File: config.mk
export PLATFORM = asap7
export DESIGN_NAME = emergency_request_conditioner_flat
export DESIGN_NICKNAME = d
export VERILOG_FILES = /design/src/rtl/emergency_request_conditioner_if.sv /design/src/rtl/emergency_request_conditioner.sv /design/src/flat_wrapper.sv
export SDC_FILE = /design/constraint.sdc
export NUM_CORES = 1
export LEC_CHECK = 0
export ABC_AREA = 1
export BUFFER_PORTS_ARGS = -buffer_cell BUFx2_ASAP7_75t_R
export CORE_MARGIN = 2.5
export CORE_UTILIZATION = 45
export CORNER = TC
export DETAILED_ROUTE_END_ITERATION = 8
export GPL_TIMING_DRIVEN = 0
export PLACE_DENSITY = 0.66
export SLEW_MARGIN = 10
export SYNTH_ARGS = -nofsm -noshare
export SYNTH_HDL_FRONTEND = slang
export SYNTH_SLANG_ARGS = --single-unit
export TNS_END_PERCENT = 50
File: constraint.sdc
# times in ps, capacitances in fF
create_clock -name clk -period 261 [get_ports clk]
set_input_delay 52.2 -clock clk [delete_from_list [all_inputs] [get_ports clk]]
set_output_delay 52.2 -clock clk [all_outputs]
set_load 0.5 [all_outputs]
File: src/rtl/emergency_request_conditioner_if.sv
// emergency_request_conditioner_if: raw detector/override inputs and conditioned emergency outputs.
interface emergency_request_conditioner_if;
    logic       det_raw;
    logic       force_emg;
    logic       fault_clr;
    logic       emergency;
    logic [2:0] state_o;
    logic       fault;
    logic [7:0] event_count;
    modport master (output det_raw, force_emg, fault_clr, input emergency, state_o, fault, event_count);
    modport slave  (input det_raw, force_emg, fault_clr, output emergency, state_o, fault, event_count);
endinterface

File: src/rtl/emergency_request_conditioner.sv
// emergency_request_conditioner: synchronises/debounces the emergency detector, enforces hold and
// cooldown, and latches a fault when the detector sticks high.
module emergency_request_conditioner #(
    parameter int DEB_CYCLES      = 4,
    parameter int HOLD_CYCLES     = 20,
    parameter int COOLDOWN_CYCLES = 10,
    parameter int MAX_ACTIVE      = 200,
    parameter int CNT_W           = 8
) (
    input  logic                          clk,
    input  logic                          rst_n,
    emergency_request_conditioner_if.slave bus
);
    typedef enum logic [2:0] {IDLE = 3'd0, ARMING = 3'd1, ACTIVE = 3'd2, COOLDOWN = 3'd3, FAULT = 3'd4} state_t;
    localparam logic [CNT_W-1:0] DEB_LAST  = CNT_W'(DEB_CYCLES - 1);
    localparam logic [CNT_W-1:0] DEB_FULL  = CNT_W'(DEB_CYCLES);
    localparam logic [CNT_W-1:0] HOLD_LAST = CNT_W'(HOLD_CYCLES - 1);
    localparam logic [CNT_W-1:0] TMO_LAST  = CNT_W'(MAX_ACTIVE - 1);
    localparam logic [CNT_W-1:0] CD_LAST   = CNT_W'(COOLDOWN_CYCLES - 1);
    state_t           r_state, w_next;
    logic             r_sync1, r_det_s;
    logic [CNT_W-1:0] r_deb_cnt, r_hold_cnt, r_rel_cnt, r_tmo_cnt, r_cd_cnt;
    logic [CNT_W-1:0] w_deb_cnt, w_hold_cnt, w_rel_cnt, w_tmo_cnt, w_cd_cnt, w_rel_step;
    logic             r_fault, w_fault, w_event_inc, r_emergency;
    logic [7:0]       r_event_count;
    // release debounce: run of consecutive low det_s cycles while ACTIVE
    assign w_rel_step = r_det_s ? '0 : (r_rel_cnt == DEB_FULL ? r_rel_cnt : r_rel_cnt + 1'b1);
    always_comb begin
        w_next      = r_state;
        w_deb_cnt   = r_deb_cnt;
        w_hold_cnt  = r_hold_cnt;
        w_rel_cnt   = r_rel_cnt;
        w_tmo_cnt   = r_tmo_cnt;
        w_cd_cnt    = r_cd_cnt;
        w_fault     = r_fault;
        w_event_inc = 1'b0;
        if (bus.force_emg) begin
            w_next      = ACTIVE;
            w_hold_cnt  = '0;
            w_tmo_cnt   = '0;
            w_rel_cnt   = (r_state == ACTIVE) ? w_rel_step : '0;
            w_event_inc = (r_state != ACTIVE);
        end else begin
            case (r_state)
                IDLE: if (r_det_s) begin
                    w_next    = ARMING;
                    w_deb_cnt = '0;
                end
                ARMING: if (!r_det_s) w_next = IDLE;
                else if (r_deb_cnt == DEB_LAST) begin
                    w_next      = ACTIVE;
                    w_hold_cnt  = '0;
                    w_tmo_cnt   = '0;
                    w_rel_cnt   = '0;
                    w_event_inc = 1'b1;
                end else w_deb_cnt = r_deb_cnt + 1'b1;
                ACTIVE: begin
                    w_hold_cnt = (r_hold_cnt == HOLD_LAST) ? r_hold_cnt : r_hold_cnt + 1'b1;
                    w_rel_cnt  = w_rel_step;
                    w_tmo_cnt  = r_det_s ? r_tmo_cnt + 1'b1 : r_tmo_cnt;
                    // a completed release outranks the stuck-detector timeout
                    if (r_hold_cnt == HOLD_LAST && r_rel_cnt == DEB_FULL) begin
                        w_next   = COOLDOWN;
                        w_cd_cnt = '0;
                    end else if (r_tmo_cnt == TMO_LAST && r_det_s) begin
                        w_next  = FAULT;
                        w_fault = 1'b1;
                    end
                end
                COOLDOWN: if (r_cd_cnt == CD_LAST) w_next = IDLE;
                else w_cd_cnt = r_cd_cnt + 1'b1;
                FAULT: if (bus.fault_clr && !r_det_s) begin
                    w_next   = COOLDOWN;
                    w_cd_cnt = '0;
                    w_fault  = 1'b0;
                end
                default: w_next = IDLE;
            endcase
        end
    end
    always_ff @(posedge clk or negedge rst_n) begin
        if (!rst_n) begin
            r_sync1       <= 1'b0;
            r_det_s       <= 1'b0;
            r_state       <= IDLE;
            r_deb_cnt     <= '0;
            r_hold_cnt    <= '0;
            r_rel_cnt     <= '0;
            r_tmo_cnt     <= '0;
            r_cd_cnt      <= '0;
            r_fault       <= 1'b0;
            r_emergency   <= 1'b0;
            r_event_count <= '0;
        end else begin
            r_sync1     <= bus.det_raw;
            r_det_s     <= r_sync1;
            r_state     <= w_next;
            r_deb_cnt   <= w_deb_cnt;
            r_hold_cnt  <= w_hold_cnt;
            r_rel_cnt   <= w_rel_cnt;
            r_tmo_cnt   <= w_tmo_cnt;
            r_cd_cnt    <= w_cd_cnt;
            r_fault     <= w_fault;
            r_emergency <= (w_next == ACTIVE);
            if (w_event_inc && r_event_count != 8'hFF) r_event_count <= r_event_count + 8'd1;
        end
    end
    assign bus.emergency   = r_emergency;
    assign bus.state_o     = r_state;
    assign bus.fault       = r_fault;
    assign bus.event_count = r_event_count;
endmodule

File: src/flat_wrapper.sv
// flat-port wrapper written by rule: the top's interface ports become plain ports
module emergency_request_conditioner_flat 
#(
    parameter int DEB_CYCLES      = 4,
    parameter int HOLD_CYCLES     = 20,
    parameter int COOLDOWN_CYCLES = 10,
    parameter int MAX_ACTIVE      = 200,
    parameter int CNT_W           = 8
)
  (clk, rst_n, bus_det_raw, bus_force_emg, bus_fault_clr, bus_emergency, bus_state_o, bus_fault, bus_event_count);
  emergency_request_conditioner_if bus_i ();
  input  logic clk;
  input  logic rst_n;
  input wire logic [$bits(bus_i.det_raw)-1:0] bus_det_raw;
  input wire logic [$bits(bus_i.force_emg)-1:0] bus_force_emg;
  input wire logic [$bits(bus_i.fault_clr)-1:0] bus_fault_clr;
  output wire logic [$bits(bus_i.emergency)-1:0] bus_emergency;
  output wire logic [$bits(bus_i.state_o)-1:0] bus_state_o;
  output wire logic [$bits(bus_i.fault)-1:0] bus_fault;
  output wire logic [$bits(bus_i.event_count)-1:0] bus_event_count;
  assign bus_i.det_raw = bus_det_raw;
  assign bus_i.force_emg = bus_force_emg;
  assign bus_i.fault_clr = bus_fault_clr;
  assign bus_emergency = bus_i.emergency;
  assign bus_state_o = bus_i.state_o;
  assign bus_fault = bus_i.fault;
  assign bus_event_count = bus_i.event_count;
  emergency_request_conditioner #(.DEB_CYCLES(DEB_CYCLES), .HOLD_CYCLES(HOLD_CYCLES), .COOLDOWN_CYCLES(COOLDOWN_CYCLES), .MAX_ACTIVE(MAX_ACTIVE), .CNT_W(CNT_W)) u_core (.clk(clk), .rst_n(rst_n), .bus(bus_i));
endmodule
# Word-level counts from Yosys, hierarchy flattened
# Cells that the tools add are included.
# Widths: inputs -> output; s select.
# word_totals
register_bits,55
word_cells,96
inputBits,5
output_inout_bits,13
# classes
addsub,6
bitwise,1
n_mux,38
n_reduce_logical,16
eq_ne,24
# ops
operator,n
$mux 8,16
$pmux 8 s2,4
$add 8x1->8 const B,6
$mux 3,8
$pmux 8 s3,1
$pmux 3 s5,1
$reduce_and 5->1,3
$ne 3x2->1 const B,4
$ne 2x2->1 const B,5
$eq 3x2->1 const B,3
$eq 8x2->1 const B,1
$eq 8x3->1 const B,1
$eq 8x4->1 const B,1
$eq 8x5->1 const B,1
$eq 8x8->1 const B,1
$ne 8x8->1 const B,1
$reduce_and 4->1,2
$mux 1,7
$ne 2x1->1 const B,3
$reduce_bool 3->1,2
$logic_and 1x1->1,4
$reduce_bool 2->1,2
$eq 3x1->1 const B,1
$eq 3x3->1 const B,1
6 further kinds,6

# Depth between registers and ports, before layout
# Gate-level depths: netlist of run 1.
# logic_depth
word_depth,7
ltp_mapped,9
depth_no_buf,9

# Least setup slack after synthesis of run 1
# No wires, ideal clock.
# synth_path
path_type,reg-to-reg
startpoint,register u_core.r_state[2] (netlist: u_core.bus.state_o[2])
endpoint,register u_core.r_cd_cnt[7]
n_path_buf,1
required_time_ps,238.0
path_slack_ps,-20.6
arrival_time_ps,258.6
stages_incl_launch_ff,10
period_less_slack_ps,281.6
cell_sequence,DFFASRHQNx1 INVx4 AND3x4 NAND2x2 NAND2x2 INVx3 OAI21x1 OR2x2 BUFx6f OAI21x1
# synth_between
elab_chain_len,3
elab_cells_between_ends,9
classes_between,eq/ne: 6; mux: 1; reduce/logical: 2
# synth_lines
item,line,text
start: declaration,emergency_request_conditioner.sv:20,"state_t r_state, w_next;"
start signal: assignment,emergency_request_conditioner.sv:97,r_state <= w_next;
$eq 3x2->1 or $eq 3x3->1 (tied branches),emergency_request_conditioner.sv:44,case (r_state)
$ne 2x2->1 (no line) (tied with other cells),--,
$reduce_and 5->1 (no line),--,
end signal: assignment,emergency_request_conditioner.sv:102,r_cd_cnt <= w_cd_cnt;
end: declaration,emergency_request_conditioner.sv:22,"logic [CNT_W-1:0] r_deb_cnt, r_hold_cnt, r_rel_cnt, r_tmo_cnt, r_cd_cnt;"
# Parallel ways exist; a longest one is shown, timed or not.
# A chain may end at the register's enable or synchronous reset.

# Worst setup path in the final report of run 1
# layout_path
startpoint,register u_core.r_state[1] (netlist: u_core.bus.state_o[1])
endpoint,register u_core.r_rel_cnt[6]
# layout_between
elab_chain_len,3
elab_cells_between_ends,9
classes_between,eq/ne: 4; mux: 3; reduce/logical: 2
# layout_lines
item,line,text
$eq 3x1->1 or $eq 3x2->1 (tied branches),"emergency_request_conditioner.sv:44, emergency_request_conditioner.sv:41",
$ne 3x2->1 (no line) (tied with other cells),--,
$reduce_and 3->1 (no line) or $mux 8 (tied branches),--,
end signal: assignment,emergency_request_conditioner.sv:100,r_rel_cnt <= w_rel_cnt;
end: declaration,emergency_request_conditioner.sv:22,
# Parallel ways exist; a longest one is shown, timed or not.

==> results.sh, run 1 <==
export IMPL_cp_depth=8
export IMPL_viasPerCell=6.16
export IMPL_timing_hold_violations_final=0
export IMPL_cts_buffers_inserted=5
export IMPL_wl_per_cell_um=1.64
export IMPL_rsz0062_at_grt="yes"
export IMPL_drtIter0Drc=43
export IMPL_yosysTopAreaCellShare_pct=35.9
export IMPL_p_leak_nw=55.4
export IMPL_fin_util_pct=55.7
export IMPL_synth_warnings=1
export IMPL_diodes=0
export IMPL_via_count=3817
export IMPL_clkTransAtPathRegs_ps=31
export IMPL_dieArea_um2=268
export IMPL_firstDrtPassIters=3
export IMPL_start_util_pct=46.5
export IMPL_drive_gt1_share_pct=28.1
export IMPL_clock_path_buffers=2
export IMPL_worst_r2r_cell_count=8
export IMPL_fmax_ghz=3.53
export IMPL_r2r_start="u_core.bus.state_o[1]"
export IMPL_wl_um=1020
export IMPL_cts_root_buf="BUFx4"
export IMPL_max_stage_delay_ps=74
export IMPL_clkLatencyLatePin_ps=62
export IMPL_hold_end="u_core.bus.state_o[2]"
export IMPL_irDropWorstVdd_v=0.00584
export IMPL_path_delay_family="buffers and inverters"
export IMPL_grt_pass1_vias=3698
export IMPL_fin_skew_ps=4.24
export IMPL_placement_io_buffers=16
export IMPL_synthArstFlopShare_pct=100
export IMPL_use_m4_pct=1.29
export IMPL_synthCells=425
export IMPL_whs_ps=9.88
export IMPL_avgSynthCellArea_um2=0.137
export IMPL_ant_nets=0
export IMPL_worstSetupStartpointType="flop"
export IMPL_cp_required_ps=303
export IMPL_die_x_um=16.4
export IMPL_num_io_pins=18
export IMPL_nFillCells=670
export IMPL_track_usage_pct=4.85
export IMPL_synth_commonest_cells="NAND2x1 (58), DFFASRHQNx1 (55), OAI21x1 (55)"
export IMPL_min_period_over_period_pct=109
export IMPL_grt_use_m3_pct=10.0
export IMPL_synthDistinctLibCells=33
export IMPL_yosysSeqAreaShare_pct=35.9
export IMPL_synth_most_common_cell="NAND2x1"
export IMPL_ys_flop_type="DFFASRHQNx1"
export IMPL_relSlewSlack_pct=21.7
export IMPL_status="complete, but fails checks"
export IMPL_cts_sinks=55
export IMPL_hold_start="bus_force_emg"
export IMPL_cts_tree="built"
export IMPL_netlist_top_cells_area="DFFASRHQNx1 (36%), OAI21x1 (11%), NAND2x1 (8.7%)"
export IMPL_ff_latch_area_um2=20.8
export IMPL_grt_pass1_wl_um=1720
export IMPL_hold_path_depth=2
export IMPL_setup_viol=38
export IMPL_multi_input_area_um2=33.9
export IMPL_hp_class="in -> reg"
export IMPL_cp_end_kind="flop"
export IMPL_worstPathCellList="BUFx3, AND3x1, BUFx6f, AOI21x1, AOI21x1, BUFx6f, AND2x4, OAI21x1"
export IMPL_netlist_area_um2=58.1
export IMPL_busiest_layer="M2"
export IMPL_drv_cap=0
export IMPL_rrSetupSlack_ps=-22
export IMPL_critPathMaxFanout=7
export IMPL_rr_endpoint="u_core.r_rel_cnt[6]"
export IMPL_synth_top_cell_by_area="DFFASRHQNx1"
export IMPL_grt_util_m2_pct=10.9
export IMPL_drv_slew=0
export IMPL_fin_ws_ps=-22.2
export IMPL_crit_arrival_ps=325
export IMPL_power_density_nw_per_um2=12400
export IMPL_gp_congestion=0.549
export IMPL_ys_ff_latch=55
export IMPL_ctsHtreeMaxLevel=2
export IMPL_die_y_um=16.4
export IMPL_slowest_stage="DFFASRHQNx1"
export IMPL_path_buf_inv=3
export IMPL_grt_overflow_total=0
export IMPL_drcViolationCount=0
export IMPL_worst_pin_slew_ps=251
export IMPL_final_min_clock_period_ps=283
export IMPL_rows=41
export IMPL_area_growth_pct=19.6
export IMPL_violations="setup timing"
export IMPL_hpwl_um=715
export IMPL_critPathKind="reg -> reg"
export IMPL_grt_max_degree=56
export IMPL_num_nets_final=542
export IMPL_core_um2=125
## metrics by stage
stage	area (um^2)	TNS, ps	cells	total power [W]	worst slack, ps
after floorplan	60.5	-415	479	0.000599	-18.5
after global placement	64.1	-1271	577	0.000658	-38.9
after detailed placement	64.1	-1355	577	0.000661	-42.4
after CTS	68.9	-475	617	0.000858	-19.9
after global routing	69.5	-892	620	0.000901	-31.2
final	69.5	-553	620	0.000863	-22.2
## report_power, final
| group | leakage (nW) | switching, W | internal (W) |
|---|---|---|---|
| clock | 1.11 | 0.0000854 | 0.0000552 |
| sequential | 8.21 | 0.0000401 | 0.000221 |
| combinational | 46.1 | 0.000261 | 0.000201 |
| total | 55.4 | 0.000386 | 0.000477 |
## logic make-up (layout without fill, tap and decap cells)
logic type	Yosys count	count (layout)	synth area share [%]
xor+xnor	17	17	4.69
buf+inv	75	134	7.25
other cells	1	55	0.0753
compound gates	98	98	18.7
simple gates	179	179	33.4
flops	55	55	35.9
## area by class of cell
cell class,count,area share (%)
Timing Repair Buffer,52,6.92
Multi-Input combinational cell,294,48.8
Tie cell,55,3.46
Sequential cell,55,30.0
Clock buffer,6,1.03
Tap cell,82,3.44
Clock inverter,2,0.252
Buffer,7,1.32
Inverter,67,4.82
## state kept, by name, summed over array words and instances (netlist names)
name	count
u_core.bus.emergency	1
u_core.bus.state_o	3
u_core.r_rel_cnt	8
u_core.bus.fault	1
u_core.r_cd_cnt	8
u_core.r_det_s	1
u_core.r_deb_cnt	8
u_core.r_hold_cnt	8
u_core.r_tmo_cnt	8
u_core.r_sync1	1
u_core.bus.event_count	8
## layout by cell type, fill, tap and decap left out, drive strengths merged, types with 6 or more instances in the layout
master and n:
AND3 11, OR3 6, XOR2 16, AND2 22
OAI21 55, TIEHI 55, DFFASRHQN 55, AOI21 15
BUF 65, NOR2 34, INV 69, NAND2 64
OA21 6, AO21 20, AND4 6, NOR3 8
NAND3 26
## repair_timing
action / CTS / global route
setup buffers: 31 / 2
pin swaps: 30 / 9
hold buffers: 1 / 1
cloned: 1 / 0
gates resized for setup: 17 / 5
setup endpoints to repair: 44 / 45
endpoints found under the hold margin: 1 / 1
## routing by layer
layer / routed length (um) / share of wire, %
M6: 0 / 0
M5: 22 / 2.2
M2: 424 / 42
M4: 54 / 5.3
M7: 0 / 0
M3: 516 / 51
## how the worst max path moves through the flow
| stage | startpoint | to |
|---|---|---|
| after floorplan | u_core.bus.state_o[0] | u_core.r_hold_cnt[2] |
| after global placement | u_core.bus.state_o[0] | u_core.r_cd_cnt[0] |
| after detailed placement | u_core.r_deb_cnt[0] | u_core.r_tmo_cnt[5] |
| after CTS | u_core.r_deb_cnt[5] | u_core.r_rel_cnt[6] |
| after global routing | u_core.bus.state_o[1] | u_core.r_tmo_cnt[7] |
| final | u_core.bus.state_o[1] | u_core.r_rel_cnt[6] |
## worst reg2reg max path, stage delays in order, from the launching register on
cell and delay [ps]:
DFFASRHQNx1 74, BUFx3 27, AND3x1 18, BUFx6f 21, AOI21x1 18, AOI21x1 35
BUFx6f 32, AND2x4 26, OAI21x1 14
(Power assumes the default switching activity.)
==> inputs of run 2 (changes only) <==
--- a/config.mk
+++ b/config.mk
@@ -7,12 +7,12 @@
 export LEC_CHECK = 0
 export ABC_AREA = 1
 export BUFFER_PORTS_ARGS = -buffer_cell BUFx2_ASAP7_75t_R
+export CAP_MARGIN = 20
 export CORE_MARGIN = 2.5
 export CORE_UTILIZATION = 45
 export CORNER = TC
 export DETAILED_ROUTE_END_ITERATION = 8
 export GPL_TIMING_DRIVEN = 0
-export PLACE_DENSITY = 0.66
 export SLEW_MARGIN = 10
 export SYNTH_ARGS = -nofsm -noshare
 export SYNTH_HDL_FRONTEND = slang
==> constraint.sdc (replaced) <==
# times in ps, capacitances in fF
create_clock -name clk -period 310 [get_ports clk]
set_input_delay 62 -clock clk [delete_from_list [all_inputs] [get_ports clk]]
set_output_delay 62 -clock clk [all_outputs]
set_load 0.5 [all_outputs]
==> run 2 against run 1 <==
The run now ends clean. Die area did not move. Largest power group unchanged. Critical path type unchanged. Worst hold slack improved by 6.0 ps. Combinational power fell by 28%. Fmax is 5.9% lower. Wire length is 7.4% lower. Critical path depth unchanged. Count of clock-buffer cells in the layout grew 2. Via count decreased by 5.6%. Setup slack gained 31 ps. Clock skew rose by 0.48 ps. Cell area shrank 6.0%. Sequential cell count unchanged.
==> results.sh, run 2 (same netlist as run 1, synthesis figures left out) <==
export IMPL_status="complete, no violations"
export IMPL_cts_tree="built"
export IMPL_fin_util_pct=52.3
export IMPL_worst_r2r_cell_count=8
export IMPL_fmax_ghz=3.32
export IMPL_hp_class="in -> reg"
export IMPL_num_io_pins=18
export IMPL_rows=41
export IMPL_most_common_layout_cells="NAND2x1 (58), OAI21x1 (55), DFFASRHQNx1 (55), TIEHIx1 (55), INVx1 (52)"
export IMPL_drcViolationCount=0
export IMPL_rsz0062_at_grt="yes"
export IMPL_ant_nets=0
export IMPL_start_util_pct=46.5
export IMPL_wl_m4_um=53
export IMPL_drt_m2_wl_um=396
export IMPL_whs_ps=15.9
export IMPL_cts_buffers_inserted=5
export IMPL_irDropWorstVdd_v=0.00459
export IMPL_grt_pass1_vias=3407
export IMPL_clkPwrFrac_pct=17.8
export IMPL_wl_per_cell_um=1.60
export IMPL_area_growth_pct=12.5
export IMPL_grt_pass1_wl_um=1620
export IMPL_cts_sinks=55
export IMPL_track_usage_pct=4.55
export IMPL_timing_hold_violations_final=0
export IMPL_fin_ws_ps=8.89
export IMPL_ctsResizeCount=0
export IMPL_drive_gt1_share_pct=21.7
export IMPL_wl_um=942
export IMPL_p_comb_share_pct=49.2
export IMPL_crit_arrival_ps=344
export IMPL_grt_overflow_total=0
export IMPL_design_power_total_w=0.000675
export IMPL_grt_max_degree=56
export IMPL_hold_path_depth=2
export IMPL_core_um2=125
export IMPL_p_seq_share_pct=33.0
export IMPL_clock_path_buffers=2
export IMPL_critPathMaxFanout=10
export IMPL_gp_congestion=0.512
export IMPL_critPathLaunch="u_core.bus.state_o[1]"
export IMPL_power_switching_w=0.000300
export IMPL_power_density_nw_per_um2=10300
export IMPL_final_min_clock_period_ps=301
export IMPL_worst_pin_slew_ps=254
export IMPL_cts_root_buf="BUFx4"
export IMPL_r2r_start="u_core.bus.state_o[1]"
export IMPL_die_y_um=16.4
export IMPL_finalInstanceArea_um2=65.4
export IMPL_sw_frac_of_total_pct=44.5
export IMPL_endpoint="u_core.r_tmo_cnt[3]"
export IMPL_hpwl_um=700
export IMPL_placed_cell_area_um2=64.0
export IMPL_pre_cts_ws_ps=4.10
export IMPL_die_x_um=16.4
export IMPL_dieArea_um2=268
export IMPL_placement_io_buffers=16
export IMPL_rr_endpoint="u_core.r_tmo_cnt[3]"
export IMPL_dr_wl_m3_um=472
export IMPL_ctsHtreeMaxLevel=2
export IMPL_clkLatencyLatePin_ps=61
export IMPL_drv_slew=0
export IMPL_clkTransAtPathRegs_ps=30
export IMPL_drtIter0Drc=70
export IMPL_min_period_over_period_pct=97.1
export IMPL_relSlewSlack_pct=20.6
export IMPL_top_layer_used="M5"
export IMPL_worstSetupStartpointType="flop"
export IMPL_final_common_cell="NAND2x1"
export IMPL_cp_required_ps=353
export IMPL_setup_viol=0
export IMPL_rrSetupSlack_ps=9
export IMPL_viasPerCell=6.12
export IMPL_fin_skew_ps=4.72
export IMPL_p_int_w=0.000374
export IMPL_via_count=3602
export IMPL_cp_end_kind="flop"
export IMPL_num_nets_final=511
export IMPL_critPathKind="reg -> reg"
export IMPL_p_leak_nw=47.9
export IMPL_diodes=0
export IMPL_firstDrtPassIters=2
export IMPL_drv_cap=0
-- run 2: worst min path at each step --
stage	startpoint	to
after CTS	bus_det_raw	u_core.r_sync1
after detailed placement	u_core.r_sync1	u_core.r_det_s
final	bus_det_raw	u_core.r_sync1
after global placement	u_core.r_sync1	u_core.r_det_s
after floorplan	rst_n	u_core.bus.emergency
after global routing	bus_det_raw	u_core.r_sync1
-- run 2: worst max-delay path, stage by stage, from the launching register on --
cell and delay [ps]:
DFFASRHQNx1 78, INVx3 19, AND3x4 33, BUFx6f 25, AND2x2 30, INVx2 27
NAND2x2 38, NAND2x1 16, NAND2x1 12
-- run 2: area by class of cell --
class / instances / area [um^2]
buffer: 8 / 0.962
fill: 695 / 59.6
clock buffer: 8 / 0.933
sequential: 55 / 20.8
tap: 82 / 2.39
timing repair buffer: 20 / 1.56
tie: 55 / 2.41
multi-input combinational: 294 / 33.0
inverter: 67 / 3.25
-- run 2: per-layer routing --
layer	vias up	global-route usage [%]
M5	0	1.09
M4	21	1.65
M3	92	8.90
M6	0	0
M7	-	0
M2	2021	10.5
M1	1468	-
-- run 2: power by group through the flow --
stage,Clock (W),Combinational [W],Sequential (W)
after floorplan,0,0.000281,0.000224
after global placement,0,0.000328,0.000228
after detailed placement,0,0.000329,0.000228
after CTS,0.000124,0.000330,0.000223
after global routing,0.000131,0.000351,0.000226
final,0.000120,0.000332,0.000223
-- run 2: timing repair --
action	CTS	global route
setup buffers	0	3
endpoints found under the hold margin	1	0
setup endpoints to repair	0	19
hold buffers	1	0
-- run 2: metrics by stage --
stage | TNS (ps) | cells
global route | -2.15 | 589
finish | 0 | 589
global placement | 0 | 577
detailed placement | 0 | 577
CTS | 0 | 586
floorplan | 0 | 479
